--- src/rtl/sobel_edge_detect.sv ---
// Pipelined Sobel edge detector: 3x3 window in, |Gx|+|Gy| magnitude and thresholded edge bit out.
// Three register stages after window qualification, with raster tracking and border suppression.
module sobel_edge_detect #(
  parameter int IMG_WIDTH  = 800,
  parameter int IMG_HEIGHT = 480
) (
  input  logic       sys_clk,
  input  logic       sys_rst_n,
  input  logic       martrix_wr_en,
  input  logic       sobel_en,
  input  logic [7:0] matrix_p11,
  input  logic [7:0] matrix_p12,
  input  logic [7:0] matrix_p13,
  input  logic [7:0] matrix_p21,
  input  logic [7:0] matrix_p22,
  input  logic [7:0] matrix_p23,
  input  logic [7:0] matrix_p31,
  input  logic [7:0] matrix_p32,
  input  logic [7:0] matrix_p33,
  input  logic [7:0] threshold,
  output logic       edge_valid,
  output logic       edge_bit,
  output logic [7:0] edge_data,
  output logic [7:0] mag_sat,
  output logic       frame_done
);

  localparam int CW = (IMG_WIDTH  > 1) ? $clog2(IMG_WIDTH)  : 1;
  localparam int RW = (IMG_HEIGHT > 1) ? $clog2(IMG_HEIGHT) : 1;
  localparam logic [CW-1:0] COL_LAST = CW'(IMG_WIDTH - 1);
  localparam logic [RW-1:0] ROW_LAST = RW'(IMG_HEIGHT - 1);

  typedef enum logic {IDLE, RUN} state_t;

  state_t        state, state_next;
  logic          win_valid;
  logic [CW-1:0] col;
  logic [RW-1:0] row;
  logic [7:0]    thr_q;
  logic          accept, at_origin;
  logic [7:0]    thr_eff;

  logic          v1, border1, last1;
  logic [9:0]    gx_p, gx_n, gy_p, gy_n;
  logic [7:0]    thr1;
  logic          v2, border2, last2;
  logic [9:0]    ax, ay;
  logic [7:0]    thr2;
  logic [10:0]   mag;
  logic          is_edge;

  function automatic logic [9:0] wsum(input logic [7:0] a, input logic [7:0] b, input logic [7:0] c);
    return {2'b00, a} + {1'b0, b, 1'b0} + {2'b00, c};
  endfunction

  function automatic logic [9:0] absdiff(input logic [9:0] a, input logic [9:0] b);
    return (a >= b) ? (a - b) : (b - a);
  endfunction

  always_ff @(posedge sys_clk) begin
    if (!sys_rst_n) begin
      state     <= IDLE;
      win_valid <= 1'b0;
    end else begin
      state     <= state_next;
      win_valid <= martrix_wr_en;
    end
  end

  always_comb begin
    state_next = state;
    case (state)
      IDLE:    if (sobel_en)  state_next = RUN;
      RUN:     if (!sobel_en) state_next = IDLE;
      default: state_next = IDLE;
    endcase
  end

  assign accept    = win_valid && sobel_en && (state == RUN);
  assign at_origin = (col == '0) && (row == '0);
  // The frame-start window already uses the freshly sampled threshold
  assign thr_eff   = at_origin ? threshold : thr_q;

  always_ff @(posedge sys_clk) begin
    if (!sys_rst_n) begin
      col   <= '0;
      row   <= '0;
      thr_q <= 8'd40;
    end else if ((state == RUN) && !sobel_en) begin
      col <= '0;
      row <= '0;
    end else if (accept) begin
      if (at_origin) thr_q <= threshold;
      if (col == COL_LAST) begin
        col <= '0;
        row <= (row == ROW_LAST) ? '0 : row + 1'b1;
      end else begin
        col <= col + 1'b1;
      end
    end
  end

  always_ff @(posedge sys_clk) begin
    if (!sys_rst_n) begin
      v1 <= 1'b0; border1 <= 1'b0; last1 <= 1'b0; thr1 <= '0;
      gx_p <= '0; gx_n <= '0; gy_p <= '0; gy_n <= '0;
      v2 <= 1'b0; border2 <= 1'b0; last2 <= 1'b0; thr2 <= '0;
      ax <= '0; ay <= '0;
    end else begin
      v1      <= accept;
      border1 <= (col < CW'(2));
      last1   <= (col == COL_LAST) && (row == ROW_LAST);
      thr1    <= thr_eff;
      gx_p    <= wsum(matrix_p13, matrix_p23, matrix_p33);
      gx_n    <= wsum(matrix_p11, matrix_p21, matrix_p31);
      gy_p    <= wsum(matrix_p31, matrix_p32, matrix_p33);
      gy_n    <= wsum(matrix_p11, matrix_p12, matrix_p13);
      v2      <= v1;
      border2 <= border1;
      last2   <= last1;
      thr2    <= thr1;
      ax      <= absdiff(gx_p, gx_n);
      ay      <= absdiff(gy_p, gy_n);
    end
  end

  assign mag     = {1'b0, ax} + {1'b0, ay};
  assign is_edge = mag > {3'b000, thr2};

  always_ff @(posedge sys_clk) begin
    if (!sys_rst_n) begin
      edge_valid <= 1'b0;
      edge_bit   <= 1'b0;
      edge_data  <= '0;
      mag_sat    <= '0;
      frame_done <= 1'b0;
    end else begin
      edge_valid <= v2;
      frame_done <= v2 && last2;
      if (v2 && !border2) begin
        edge_bit  <= is_edge;
        edge_data <= {8{is_edge}};
        mag_sat   <= (mag > 11'd255) ? 8'hFF : mag[7:0];
      end else begin
        edge_bit  <= 1'b0;
        edge_data <= '0;
        mag_sat   <= '0;
      end
    end
  end

endmodule

--- config.mk ---
export PLATFORM = asap7
export DESIGN_NAME = sobel_edge_detect
export DESIGN_NICKNAME = d
export VERILOG_FILES = /design/src/rtl/sobel_edge_detect.sv
export SDC_FILE = /design/constraint.sdc
export NUM_CORES = 1
export LEC_CHECK = 0
export ABC_AREA = 1
export BUFFER_PORTS_ARGS = -buffer_cell BUFx2_ASAP7_75t_R
export CAP_MARGIN = 0
export CORE_UTILIZATION = 45
export CORNER = BC
export CTS_CLUSTER_SIZE = 25
export DETAILED_ROUTE_END_ITERATION = 8
export PLACE_DENSITY_LB_ADDON = 0.15
export SLEW_MARGIN = 15
export SYNTH_ARGS = -nofsm -noshare
export SYNTH_HDL_FRONTEND = slang
export SYNTH_SLANG_ARGS = --single-unit
--- constraint.sdc ---
# times in ps, capacitances in fF
create_clock -name sys_clk -period 270 [get_ports sys_clk]
set_input_delay 54 -clock sys_clk [delete_from_list [all_inputs] [get_ports sys_clk]]
set_output_delay 54 -clock sys_clk [all_outputs]
set_load 5 [all_outputs]
# Word level (Yosys, flattened, before mapping)
# Index checks and enable logic that the tools add are counted.
# word_totals
ff_bits	123
latchBits	0
ram_bits	0
rom_bits	0
in_bits	84
out_inout_bits	19
wordCells	70
memories	0
# op_classes
addsub	15
multipliers	0
n_div	0
magnitude_cmp	5
eq_ne	2
n_shift	0
mux	7
bitwise	2
reduce_logical	15
# ops
operator	n
10-bit by 8-bit adder with 10-bit output	4
8-bit by 9-bit adder with 10-bit output	4
10-bit subtractor	4
10-bit two-way mux	3
10-bit greater-or-equal comparator	2
8-bit two-way mux	2
10-bit by 10-bit adder with 11-bit output	1
11-bit by 8-bit > comparator with 1-bit output	1
11-bit by 8-bit > comparator with 1-bit output (second input constant)	1
10-bit by 1-bit adder with 10-bit output (second input constant)	1
10-bit equality test (second input constant)	1
10-bit zero test	1
10-bit by 2-bit < comparator with 1-bit output (second input constant)	1
9-bit by 1-bit adder with 9-bit output (second input constant)	1
9-bit equality test (second input constant)	1
9-bit zero test	1
9-bit two-way mux	1
1-bit logical AND	7
2-bit AND reduction	3
1-bit zero test	2
1-bit inverter	2
2-bit OR reduction	1
1-bit two-way mux	1

# Depth between registers and ports, before layout
# Gate-level depths: netlist of the first run.
# logic_depth
ltp_word	4
mapped_depth	15
mapped_depth_nobuf	15

# Least setup slack after synthesis of the first run
# OpenSTA, ideal clock, no wires.
# synth_timing
path_kind	input to register
from	input port matrix_p21[0]
to	register gx_n[9]
setup_time_ps	10.1
arrival_ps	289.5
required_time_ps	259.9
setup_slack_ps	-29.6
path_stages	13
path_buffers	0
cell_sequence	INVx1 -> FAx1 -> NAND2x1 -> INVx1 -> AOI21x1 -> OA21x2 -> INVx1 -> FAx1 -> NOR2x1 -> OA22x2 -> NAND2x1 -> NAND2x1 -> OA211x2
# synth_via
elab_chain_cells	2
# synth_rtl
item	line_no	text
from (decl)	14	input logic [7:0] matrix_p21,
8-bit by 9-bit adder with 10-bit output	53	return {2'b00, a} + {1'b0, b, 1'b0} + {2'b00, c};
10-bit by 8-bit adder with 10-bit output	53	
to (signal assigned)	115	gx_n <= wsum(matrix_p11, matrix_p21, matrix_p31);
to (decl)	44	logic [9:0] gx_p, gx_n, gy_p, gy_n;
# No other way between the ends.
# A chain may end at the register's enable or synchronous reset.

# Worst setup path in the final report of the first run
# layout_timing
from	input port matrix_p31[1]
to	register gy_p[7]
# layout_via
elab_chain_cells	2
# layout_rtl
item	line_no	text
from (decl)	17	input logic [7:0] matrix_p31,
8-bit by 9-bit adder with 10-bit output	53	
10-bit by 8-bit adder with 10-bit output	53	
to (signal assigned)	116	gy_p <= wsum(matrix_p31, matrix_p32, matrix_p33);
to (decl)	44	
# No other way between the ends.

==> out/results.txt, run 1 <==
utilization after layout: 52.55%
M4 layer wire length in the routed design: 128 µm
number of sinks on the clock net: 122
vias in the first global route: 8236
summed negative setup slack over all endpoints: 0 ps
fraction of registers with async set or reset after synthesis: 0%
final critical delay including setup and external delays: 255.8 ps
worst vdd rail ir drop: 6857 µV
fraction of power consumed by combinational cells: 53.5%
global route overflow: 0
post-DR wirelength/cell: 1.571 µm
length of the first detailed-routing pass in iterations: 4
clock slew at reported path FFs: 11 ps
crit path max-delay cell type: FAx1_ASAP7_75t_R
sequential power share: 24.9%
setup repair after global routing missed its margin: no
Net Sw Frac: 41.92%
effective utilization at floorplan: 45.94%
number of fill cells in the layout: 1587
weighted congestion reported at the end of routability-driven placement: 0.5758
Yosys cell types: 38
First DRT Iteration DRCs: 106
Most used DFF post-synth: DFFHQNx1_ASAP7_75t_R
vertical die dimension: 19.05 µm
type of destination of the critical path: register
TritonCTS clock tree: built
row count: 62
hold violation count in the final report: 0
maximum number of pins on one net before global-route repair: 61
run status: finished, final reports clean
peak per-stage delay on the critical path: 29 ps
hpwl dp: 1854 µm
GRT Util Overall: 7.696%
cell class contributing the biggest share of worst-path delay: adder cells
buffer type at the clock tree root: BUFx4_ASAP7_75t_R
Antenna Diode Count: 0
cell types with the largest area share after synthesis: DFFHQNx1_ASAP7_75t_R, NOR2x1_ASAP7_75t_R, NAND2x1_ASAP7_75t_R
actual transition at the worst max-transition pin: 112.7 ps
power density over the cells: 24800 nW/µm²
final worst hold slack: 3.886 ps
maximum fanout along the worst path: 2
Mapped Nets: 1234
most frequent cells after synthesis: INVx1_ASAP7_75t_R, NOR2x1_ASAP7_75t_R, DFFHQNx1_ASAP7_75t_R
CP arrival: 306 ps
later-pin clock latency in the skew report: 63 ps
Required @ worst endpoint: 320 ps
fraction of layout instances using a drive strength above 1: 29.81%
final total power: 3.712 mW
portion of the post-synthesis area used by sequential elements: 27.20%
post-route ant nets: 0
nature of the critical path startpoint: primary input
maximum operating frequency: 3.909 GHz
Critical Path, Cell by Cell: BUFx2, FAx1, INVx1, AND3x4, FAx1, INVx1, FAx1, FAx1, INVx1, NOR2x1, INVx1, AND3x1, AO21x1, INVx1, NAND2x1, AND2x2
non-filler cells in the finished layout: 1382
Tightest Hold Check Type: primary input to register
Net Switching: 1.556 mW
Synth top area share: 27.20%
total routed wirelength: 2171 µm
fin. max-slew vios: 0
count of buffer and inverter cells on the critical path: 6
post-synthesis area per instance: 0.1177 µm²
buffers from clock root to sink, at most: 2
final cycle utilization of the critical path: 94.75%
routed length on M2: 927 µm
cts bufs inserted: 17
number of storage elements in the synthesis netlist: 122
internal power: 2.156 mW
first-pass GRT wire length: 3673 µm
Resized cells post-CTS: 0
Vias per Instance: 6.121
number of setup buffers added after CTS: 0
Synth area leader: DFFHQNx1_ASAP7_75t_R
number of buffers inserted by port buffering: 94
total die area: 362.9 µm²
worst slew margin relative to its limit: 64.79%
DRC violation count after routing: 0
number of hold buffers added after CTS: 0
number of failing setup endpoints in the final timing report: 0
gate count after technology mapping: 1111
count of nets after finishing: 1369
Warnings, synthesis: 1
CTS H-tree depth: 4
pre-CTS WS: -54.38 ps
via count: 8459
setup slack after layout: 14.17 ps
total M3 wirelength after detailed routing: 1058 µm
number of maximum-capacitance constraint violations: 0
Worst Setup Path Type: primary input to register
total leakage power: 94.32 nW
cell repeated most along the worst path: INVx1_ASAP7_75t_R
final design area excluding fillers: 149.6 µm²
core footprint: 284.7 µm²
Die Span X: 19.05 µm
mapped cell area: 130.8 µm²
most frequent cell after synthesis: INVx1_ASAP7_75t_R
clock skew: 5.257 ps
Post-DP Area: 144.1 µm²
share of total power in the clock network: 21.6%
synthesis-to-finish area growth: 14.39%
number of cells after detailed placement: 1351
number of placed I/O pins: 103
[state kept, by name (all words and copies together), names as in the netlist, 8 cells and up]
signal,cells
row,9
thr_q,8
thr2,8
ay,10
gy_p,10
gx_p,10
mag_sat,8
gy_n,10
col,10
gx_n,10
ax,10
thr1,8
[placed cells by master, fill, tap and decap left out, types with 11 or more instances in the layout]
cell type / synthesis / routed
INVx1_ASAP7_75t_R: 202 / 191
NOR2x1_ASAP7_75t_R: 154 / 154
DFFHQNx1_ASAP7_75t_R: 122 / 122
NAND2x1_ASAP7_75t_R: 108 / 108
BUFx2_ASAP7_75t_R: 23 / 94
AOI21x1_ASAP7_75t_R: 64 / 64
OAI21x1_ASAP7_75t_R: 63 / 63
AO21x1_ASAP7_75t_R: 59 / 59
OA21x2_ASAP7_75t_R: 50 / 50
BUFx3_ASAP7_75t_R: 0 / 45
AND2x2_ASAP7_75t_R: 44 / 44
FAx1_ASAP7_75t_R: 39 / 39
AND3x1_ASAP7_75t_R: 34 / 32
XOR2x2_ASAP7_75t_R: 30 / 30
XNOR2x2_ASAP7_75t_R: 21 / 21
BUFx10_ASAP7_75t_R: 0 / 16
NOR3x1_ASAP7_75t_R: 11 / 11
INVx2_ASAP7_75t_R: 6 / 11
[worst register-to-register path, delay by kind of cell, from the launching register on]
kind	cells	stage delay, ps
XOR/XNOR	1	37
buffers and inverters	1	11
AND/OR/NAND/NOR	5	63
adder cells (fa/ha/maj)	1	63
AO/OA/AOI/OAI	3	35
flip-flops	1	42
[area by class of cell]
cell class / instances / area [µm²] / share of cell area [%]
Multi-Input combinational cell: 755 / 84.05 / 56.17
Sequential cell: 122 / 35.58 / 23.77
Timing Repair Buffer: 142 / 11.23 / 7.503
Inverter: 208 / 9.608 / 6.421
Clock buffer: 21 / 4.389 / 2.933
Tap cell: 124 / 3.616 / 2.416
Clock inverter: 10 / 1.166 / 0.7795
[cells by family after synthesis]
logic type,count (synthesis),synth area share [%]
buffers and inverters,234,8.749
adders and majority gates,45,6.687
and+or+nand+nor,402,29.58
xor gates and xnor gates,54,6.654
AOI/OAI and AO/OA,254,21.13
DFF,122,27.20
[routing by layer]
metal	GRT usage [%]	vias up	part of all wire [%]
M7	0	-	0
M6	0	0	0
M5	1.928	0	2.6
M4	2.610	48	5.9
M3	15.59	231	49
M2	17.33	4511	43
M1	-	3669	-
[worst paths after layout]
path,depth (start not counted),slack (ps),from,end
worst min-delay path,2,4,martrix_wr_en,win_valid$_SDFF_PN0_
worst max register to register,11,16,ay[0]$_SDFF_PN0_,edge_data[0]$_SDFF_PN0_
worst max-delay path,16,14,matrix_p31[1],gy_p[7]$_SDFF_PN0_
worst min register to register,1,31,thr1[1]$_SDFF_PN0_,thr2[1]$_SDFF_PN0_
[power by group through the flow]
stage	Sequential [mW]	Combinational (mW)	Clock [mW]
6_report	0.926	1.98	0.802
3_5_place_dp	0.948	2.00	0
3_3_place_gp	0.947	1.99	0
5_1_grt	0.933	2.09	0.836
4_1_cts	0.928	2.00	0.814
2_1_floorplan	0.937	1.80	0
No activity file was read; power rests on OpenSTA's default activity.
==> inputs of run 2 (changes only) <==
RECOVER_POWER = 25   (was not set)
==> run 2 against run 1 <==
Final cell count stayed put. Clock power about the same. Total power hardly changed. Utilization down 0.051 points. Worst hold slack about the same. Design area about the same. Global-route usage stayed put. First-iteration DRC count is 1.9% higher. Clock skew about the same. Setup slack barely moved. Critical path type unchanged.
==> out/results.txt, run 2 (same netlist as run 1, synthesis figures left out) <==
run status: finished, final reports clean
M4 layer wire length in the routed design: 126 µm
Worst Reg2Reg Path Length in Cells: 11
Vias per Instance: 6.129
power density over the cells: 24850 nW/µm²
later-pin clock latency in the skew report: 63 ps
final cycle utilization of the critical path: 94.75%
number of cells after detailed placement: 1351
TritonCTS clock tree: built
first-pass GRT wire length: 3673 µm
setup slack after layout: 14.18 ps
fin. max-slew vios: 0
vertical die dimension: 19.05 µm
Die Span X: 19.05 µm
post-DR wirelength/cell: 1.572 µm
number of buffers inserted by port buffering: 94
clock slew at reported path FFs: 11 ps
fraction of power consumed by combinational cells: 53.5%
CP arrival: 306 ps
count of nets after finishing: 1369
maximum number of pins on one net before global-route repair: 61
type of destination of the critical path: register
cts bufs inserted: 17
pre-CTS WS: -54.38 ps
weighted congestion reported at the end of routability-driven placement: 0.5758
number of fill cells in the layout: 1591
nature of the critical path startpoint: primary input
Worst Setup Path Type: primary input to register
length of the first detailed-routing pass in iterations: 3
reg2reg start: gy_n[3]$_SDFF_PN0_
endpoint of the lowest-slack register-to-register path: ay[1]$_SDFF_PN0_
Resized cells post-CTS: 0
clock skew: 5.252 ps
global route overflow: 0
DRC violation count after routing: 0
total leakage power: 94.12 nW
non-filler cells in the finished layout: 1382
routed length on M2: 929 µm
CTS H-tree depth: 4
Required @ worst endpoint: 320 ps
number of hold buffers added after CTS: 0
buffers from clock root to sink, at most: 2
hold path startpoint: martrix_wr_en
worst vdd rail ir drop: 6863 µV
number of failing setup endpoints in the final timing report: 0
total routed wirelength: 2173 µm
Net Sw Frac: 41.88%
via count: 8470
number of placed I/O pins: 103
Antenna Diode Count: 0
hpwl dp: 1854 µm
fraction of layout instances using a drive strength above 1: 29.73%
summed negative setup slack over all endpoints: 0 ps
multi-input combinational cell area: 84.05 µm²
post-route ant nets: 0
number of maximum-capacitance constraint violations: 0
number of setup buffers added after CTS: 0
Sequential Area: 35.58 µm²
row count: 62
First DRT Iteration DRCs: 108
number of stages on the worst hold path: 2
share of total power in the clock network: 21.6%
maximum fanout along the worst path: 2
actual transition at the worst max-transition pin: 252.5 ps
synthesis-to-finish area growth: 14.28%
sequential power share: 24.9%
core footprint: 284.7 µm²
final total power: 3.715 mW
hold violation count in the final report: 0
Tightest Hold Check Type: primary input to register
vias in the first global route: 8236
register-to-register path setup slack: 14 ps
commonest non-fill, non-tap cell in the layout: INVx1_ASAP7_75t_R
maximum operating frequency: 3.909 GHz
Net Switching: 1.556 mW
GRT Util Overall: 7.696%
internal power: 2.159 mW
effective utilization at floorplan: 45.94%
terminating pin of the worst hold path: win_valid$_SDFF_PN0_
total die area: 362.9 µm²
most frequent cells in the layout: INVx1_ASAP7_75t_R, NOR2x1_ASAP7_75t_R, DFFHQNx1_ASAP7_75t_R, NAND2x1_ASAP7_75t_R, BUFx2_ASAP7_75t_R
buffer type at the clock tree root: BUFx4_ASAP7_75t_R
number of sinks on the clock net: 122
setup repair after global routing missed its margin: no
final critical delay including setup and external delays: 255.8 ps
total M3 wirelength after detailed routing: 1060 µm
worst slew margin relative to its limit: 21.08%
-- run 2: cell types whose count changed in the layout (fill, tap and decap cells not counted) --
cell	change
BUFx2_ASAP7_75t_R	+5
BUFx3_ASAP7_75t_R	-4
BUFx6f_ASAP7_75t_R	-1
INVx1_ASAP7_75t_R	+1
INVx2_ASAP7_75t_R	-1
-- run 2: final cells by class --
| class | count | area share, % |
|---|---|---|
| tap | 124 | 2.419 |
| timing repair buffer | 142 | 7.422 |
| clock inverter | 10 | 0.7803 |
| sequential | 122 | 23.80 |
| multi-input combinational | 755 | 56.23 |
| clock buffer | 21 | 2.936 |
| inverter | 208 | 6.418 |
-- run 2: per-stage QoR --
stage                     hold WS, ps  instance area (µm²)  utilization, %
after CTS                       1.106                149.6           52.55
after floorplan                 32.83                131.5               -
after global routing          0.01869                149.5           52.50
after detailed placement        33.04                144.1           50.60
after global placement          33.05                144.1           50.60
final                           3.872                149.5           52.50
-- run 2: worst max-delay path by stage --
stage,start,end,slack (ps)
after floorplan,matrix_p32[0],gy_p[7]$_SDFF_PN0_,-25
after global placement,matrix_p31[1],gy_p[7]$_SDFF_PN0_,-53
after detailed placement,matrix_p31[1],gy_p[7]$_SDFF_PN0_,-54
after CTS,matrix_p31[1],gy_p[7]$_SDFF_PN0_,13
after global routing,matrix_p31[1],gy_p[7]$_SDFF_PN0_,3
final,matrix_p31[1],gy_p[7]$_SDFF_PN0_,14
-- run 2: metal layers --
metal	global-route usage (%)	part of all wire, %	up-vias
M1	-	-	3671
M2	17.33	43	4519
M3	15.59	49	232
M4	2.610	5.8	48
M5	1.928	2.6	0
M6	0	0	0
M7	0	0	-
-- run 2: critical path, cell delays in order --
cell	delay, ps
BUFx2_ASAP7_75t_R	14
FAx1_ASAP7_75t_R	27
INVx1_ASAP7_75t_R	12
AND3x4_ASAP7_75t_R	22
FAx1_ASAP7_75t_R	16
INVx1_ASAP7_75t_R	13
FAx1_ASAP7_75t_R	29
FAx1_ASAP7_75t_R	18
INVx1_ASAP7_75t_R	16
NOR2x1_ASAP7_75t_R	9
INVx1_ASAP7_75t_R	9
AND3x1_ASAP7_75t_R	18
AO21x1_ASAP7_75t_R	12
INVx1_ASAP7_75t_R	9
NAND2x1_ASAP7_75t_R	13
AND2x2_ASAP7_75t_R	15
-- run 2: power groups by stage --
| stage | Sequential [mW] | Combinational, mW | Clock [mW] |
|---|---|---|---|
| 3_5_place_dp | 0.948 | 2.00 | 0 |
| 2_1_floorplan | 0.937 | 1.80 | 0 |
| 3_3_place_gp | 0.947 | 1.99 | 0 |
| 5_1_grt | 0.933 | 2.09 | 0.836 |
| 6_report | 0.926 | 1.99 | 0.801 |
| 4_1_cts | 0.928 | 2.00 | 0.814 |
==> inputs of run 3 (changes only) <==
ABC_AREA = not set   (was 1)
CORE_UTILIZATION = 50   (was 45)
==> run 3 against run 2 <==
The flow now finishes with violations (negative setup slack). Sequential share of layout area increased by 0.36 points. Worst hold slack about the same. Global-route usage up 0.76 points. Register-to-register slack lost 29 ps. Count of clock-buffer cells in the layout is 2 higher. Die area down 15%. Synthesized cell count down 15%. Non-clock buffer count rose by 74. Sequential cell count unchanged. Combinational power is 5% higher. First-iteration DRC count grew 39%.
==> out/results.txt, run 3 <==
via count: 8160
maximum fanout along the worst path: 2
post-synthesis area per instance: 0.1287 µm²
final critical delay including setup and external delays: 284.6 ps
Mapped Nets: 1069
area fraction in compound gates after synthesis: 16.50%
synthesis-to-finish area growth: 21.00%
terminating pin of the worst hold path: win_valid$_SDFF_PN0_
Synth area leader: DFFHQNx1_ASAP7_75t_R
First DRT Iteration DRCs: 150
number of maximum-capacitance constraint violations: 0
Vias per Instance: 6.461
post-DR wirelength/cell: 1.644 µm
core footprint: 239.3 µm²
buffer type at the clock tree root: BUFx4_ASAP7_75t_R
clock skew: 5.682 ps
Die Span X: 17.61 µm
global route overflow: 0
Worst Reg2Reg Path Length in Cells: 11
worst vdd rail ir drop: 8695 µV
Post-DP Area: 138.9 µm²
vertical die dimension: 17.61 µm
later-pin clock latency in the skew report: 64 ps
hold path startpoint: martrix_wr_en
final total power: 3.931 mW
setup slack after layout: -14.64 ps
final cycle utilization of the critical path: 105.4%
type of destination of the critical path: register
power density over the cells: 26680 nW/µm²
number of stages on the worst hold path: 2
hold violation count in the final report: 0
number of placed I/O pins: 103
Required @ worst endpoint: 329 ps
CP arrival: 343 ps
register-to-register path setup slack: -15 ps
mapped cell area: 121.8 µm²
TritonCTS clock tree: built
clock slew at reported path FFs: 12 ps
weighted congestion reported at the end of routability-driven placement: 0.5813
DRC violation count after routing: 0
portion of the post-synthesis area used by sequential elements: 29.21%
post-route ant nets: 0
most frequent cells after synthesis: INVx1_ASAP7_75t_R, DFFHQNx1_ASAP7_75t_R, AND2x2_ASAP7_75t_R
setup repair after global routing missed its margin: yes
fraction of registers with async set or reset after synthesis: 0%
actual transition at the worst max-transition pin: 121.7 ps
vias in the first global route: 7652
Synth top area share: 29.21%
number of sinks on the clock net: 122
number of buffers inserted by port buffering: 94
Yosys cell types: 44
most frequent cell after synthesis: INVx1_ASAP7_75t_R
nature of the critical path startpoint: register
CTS H-tree depth: 4
Worst Setup Path Type: register to register
final design area excluding fillers: 147.4 µm²
gate count after technology mapping: 946
combinational family with the most area after synthesis: simple AND/OR/NAND/NOR gates
effective utilization at floorplan: 50.88%
cell types with the largest area share after synthesis: DFFHQNx1_ASAP7_75t_R, XNOR2x2_ASAP7_75t_R, FAx1_ASAP7_75t_R
hpwl dp: 1740 µm
maximum operating frequency: 3.513 GHz
Antenna Diode Count: 0
GRT Util Overall: 8.454%
total die area: 310.0 µm²
number of storage elements in the synthesis netlist: 122
length of the first detailed-routing pass in iterations: 4
number of failing setup endpoints in the final timing report: 2
run status: finished, violations left
buffers from clock root to sink, at most: 2
maximum number of pins on one net before global-route repair: 46
endpoint of the lowest-slack register-to-register path: edge_data[0]$_SDFF_PN0_
row count: 57
first-pass GRT wire length: 3406 µm
fin. max-slew vios: 0
cts bufs inserted: 17
count of nets after finishing: 1259
synthesized-area fraction occupied by adder cells: 11.71%
violated checks: negative setup slack
simple-gate share of the synthesized area: 23.12%
Most used DFF post-synth: DFFHQNx1_ASAP7_75t_R
xor/xnor share of the synthesized area: 11.67%
worst slew margin relative to its limit: 61.98%
total leakage power: 103.3 nW
Tightest Hold Check Type: primary input to register
Warnings, synthesis: 1
number of hold buffers added after CTS: 0
commonest non-fill, non-tap cell in the layout: INVx1_ASAP7_75t_R
total routed wirelength: 2076 µm
reg2reg start: ay[0]$_SDFF_PN0_
fraction of layout instances using a drive strength above 1: 49.43%
most frequent cells in the layout: INVx1_ASAP7_75t_R, DFFHQNx1_ASAP7_75t_R, BUFx3_ASAP7_75t_R, BUFx2_ASAP7_75t_R, AND2x2_ASAP7_75t_R
[run 3: cell types whose count changed in the layout (fill, tap and decap cells not counted), moves of 35 or more]
| cell | previous run | this run |
|---|---|---|
| INVx1_ASAP7_75t_R | 192 | 122 |
| MAJx2_ASAP7_75t_R | 6 | 48 |
| AOI21x1_ASAP7_75t_R | 64 | 17 |
| AND2x2_ASAP7_75t_R | 44 | 80 |
| NAND2x1_ASAP7_75t_R | 108 | 45 |
| BUFx3_ASAP7_75t_R | 41 | 110 |
| NOR2x1_ASAP7_75t_R | 154 | 47 |
| XNOR2x2_ASAP7_75t_R | 21 | 56 |
| OAI21x1_ASAP7_75t_R | 63 | 16 |
[run 3: worst max-delay path, cell delays in order, from the launching register on]
cell	delay, ps
DFFHQNx1_ASAP7_75t_R	38
OR2x2_ASAP7_75t_R	21
FAx1_ASAP7_75t_R	25
XNOR2x1_ASAP7_75t_R	22
XNOR2x1_ASAP7_75t_R	21
XNOR2x2_ASAP7_75t_R	27
OR3x1_ASAP7_75t_R	19
OR4x1_ASAP7_75t_R	22
OA211x2_ASAP7_75t_R	25
MAJx2_ASAP7_75t_R	19
OA211x2_ASAP7_75t_R	21
OR3x1_ASAP7_75t_R	20
[run 3: final cells by class]
type	count	area (µm²)
clock buffer	23	5.059
clock inverter	9	1.662
fill	1268	91.99
inverter	131	6.226
multi-input combinational	648	77.24
sequential	122	35.60
tap	114	3.324
timing repair buffer	216	18.24
[run 3: where the power goes]
group	switching, mW	internal, mW
combinational	0.880	1.20
clock	0.334	0.561
sequential	0.121	0.839
[run 3: kinds of logic (layout without fill, tap and decap cells)]
kind of cell / count (synthesis) / in the layout
buffers and inverters: 176 / 379
flip-flops: 122 / 122
XOR/XNOR: 88 / 88
AND/OR/NAND/NOR: 306 / 306
AO/OA/AOI/OAI: 167 / 167
adder cells (fa/ha/maj): 87 / 87
[run 3: worst max path at each step]
stage                           startpoint                       to  slack [ps]
after floorplan              matrix_p32[0]       gy_p[9]$_SDFF_PN0_         -37
after global placement       matrix_p13[1]       gy_n[9]$_SDFF_PN0_         -63
after detailed placement     matrix_p13[1]       gy_n[9]$_SDFF_PN0_         -65
after CTS                 ax[0]$_SDFF_PN0_  edge_data[0]$_SDFF_PN0_         -14
after global routing      ax[0]$_SDFF_PN0_  edge_data[0]$_SDFF_PN0_         -22
final                     ay[0]$_SDFF_PN0_  edge_data[0]$_SDFF_PN0_         -15
[run 3: repair_timing]
action,in CTS,in global routing
resized for setup,3,15
pin swaps,7,25
setup buffers,4,8
endpoints found under the setup margin,4,17
[run 3: stage by stage]
stage                     hold slack [ps]  worst slack (ps)  TNS [ps]  instances  utilization [%]
after floorplan                     32.83            -37.41    -354.8        946                -
after global placement              32.86            -62.72    -882.6       1219            58.05
after detailed placement            33.03            -64.91    -938.1       1219            58.05
after CTS                           1.751            -14.25    -14.25       1255            61.06
after global routing               0.9820            -21.56    -41.03       1263            61.57
final                               3.860            -14.64    -15.81       1263            61.57
[run 3: metal layers]
metal | global-route usage, % | up-vias | wire, µm
M4 | 3.004 | 66 | 164
M1 | - | 3422 | -
M7 | 0 | - | 0
M6 | 0 | 0 | 0
M3 | 16.76 | 310 | 1015
M2 | 19.44 | 4362 | 839
M5 | 2.103 | 0 | 56
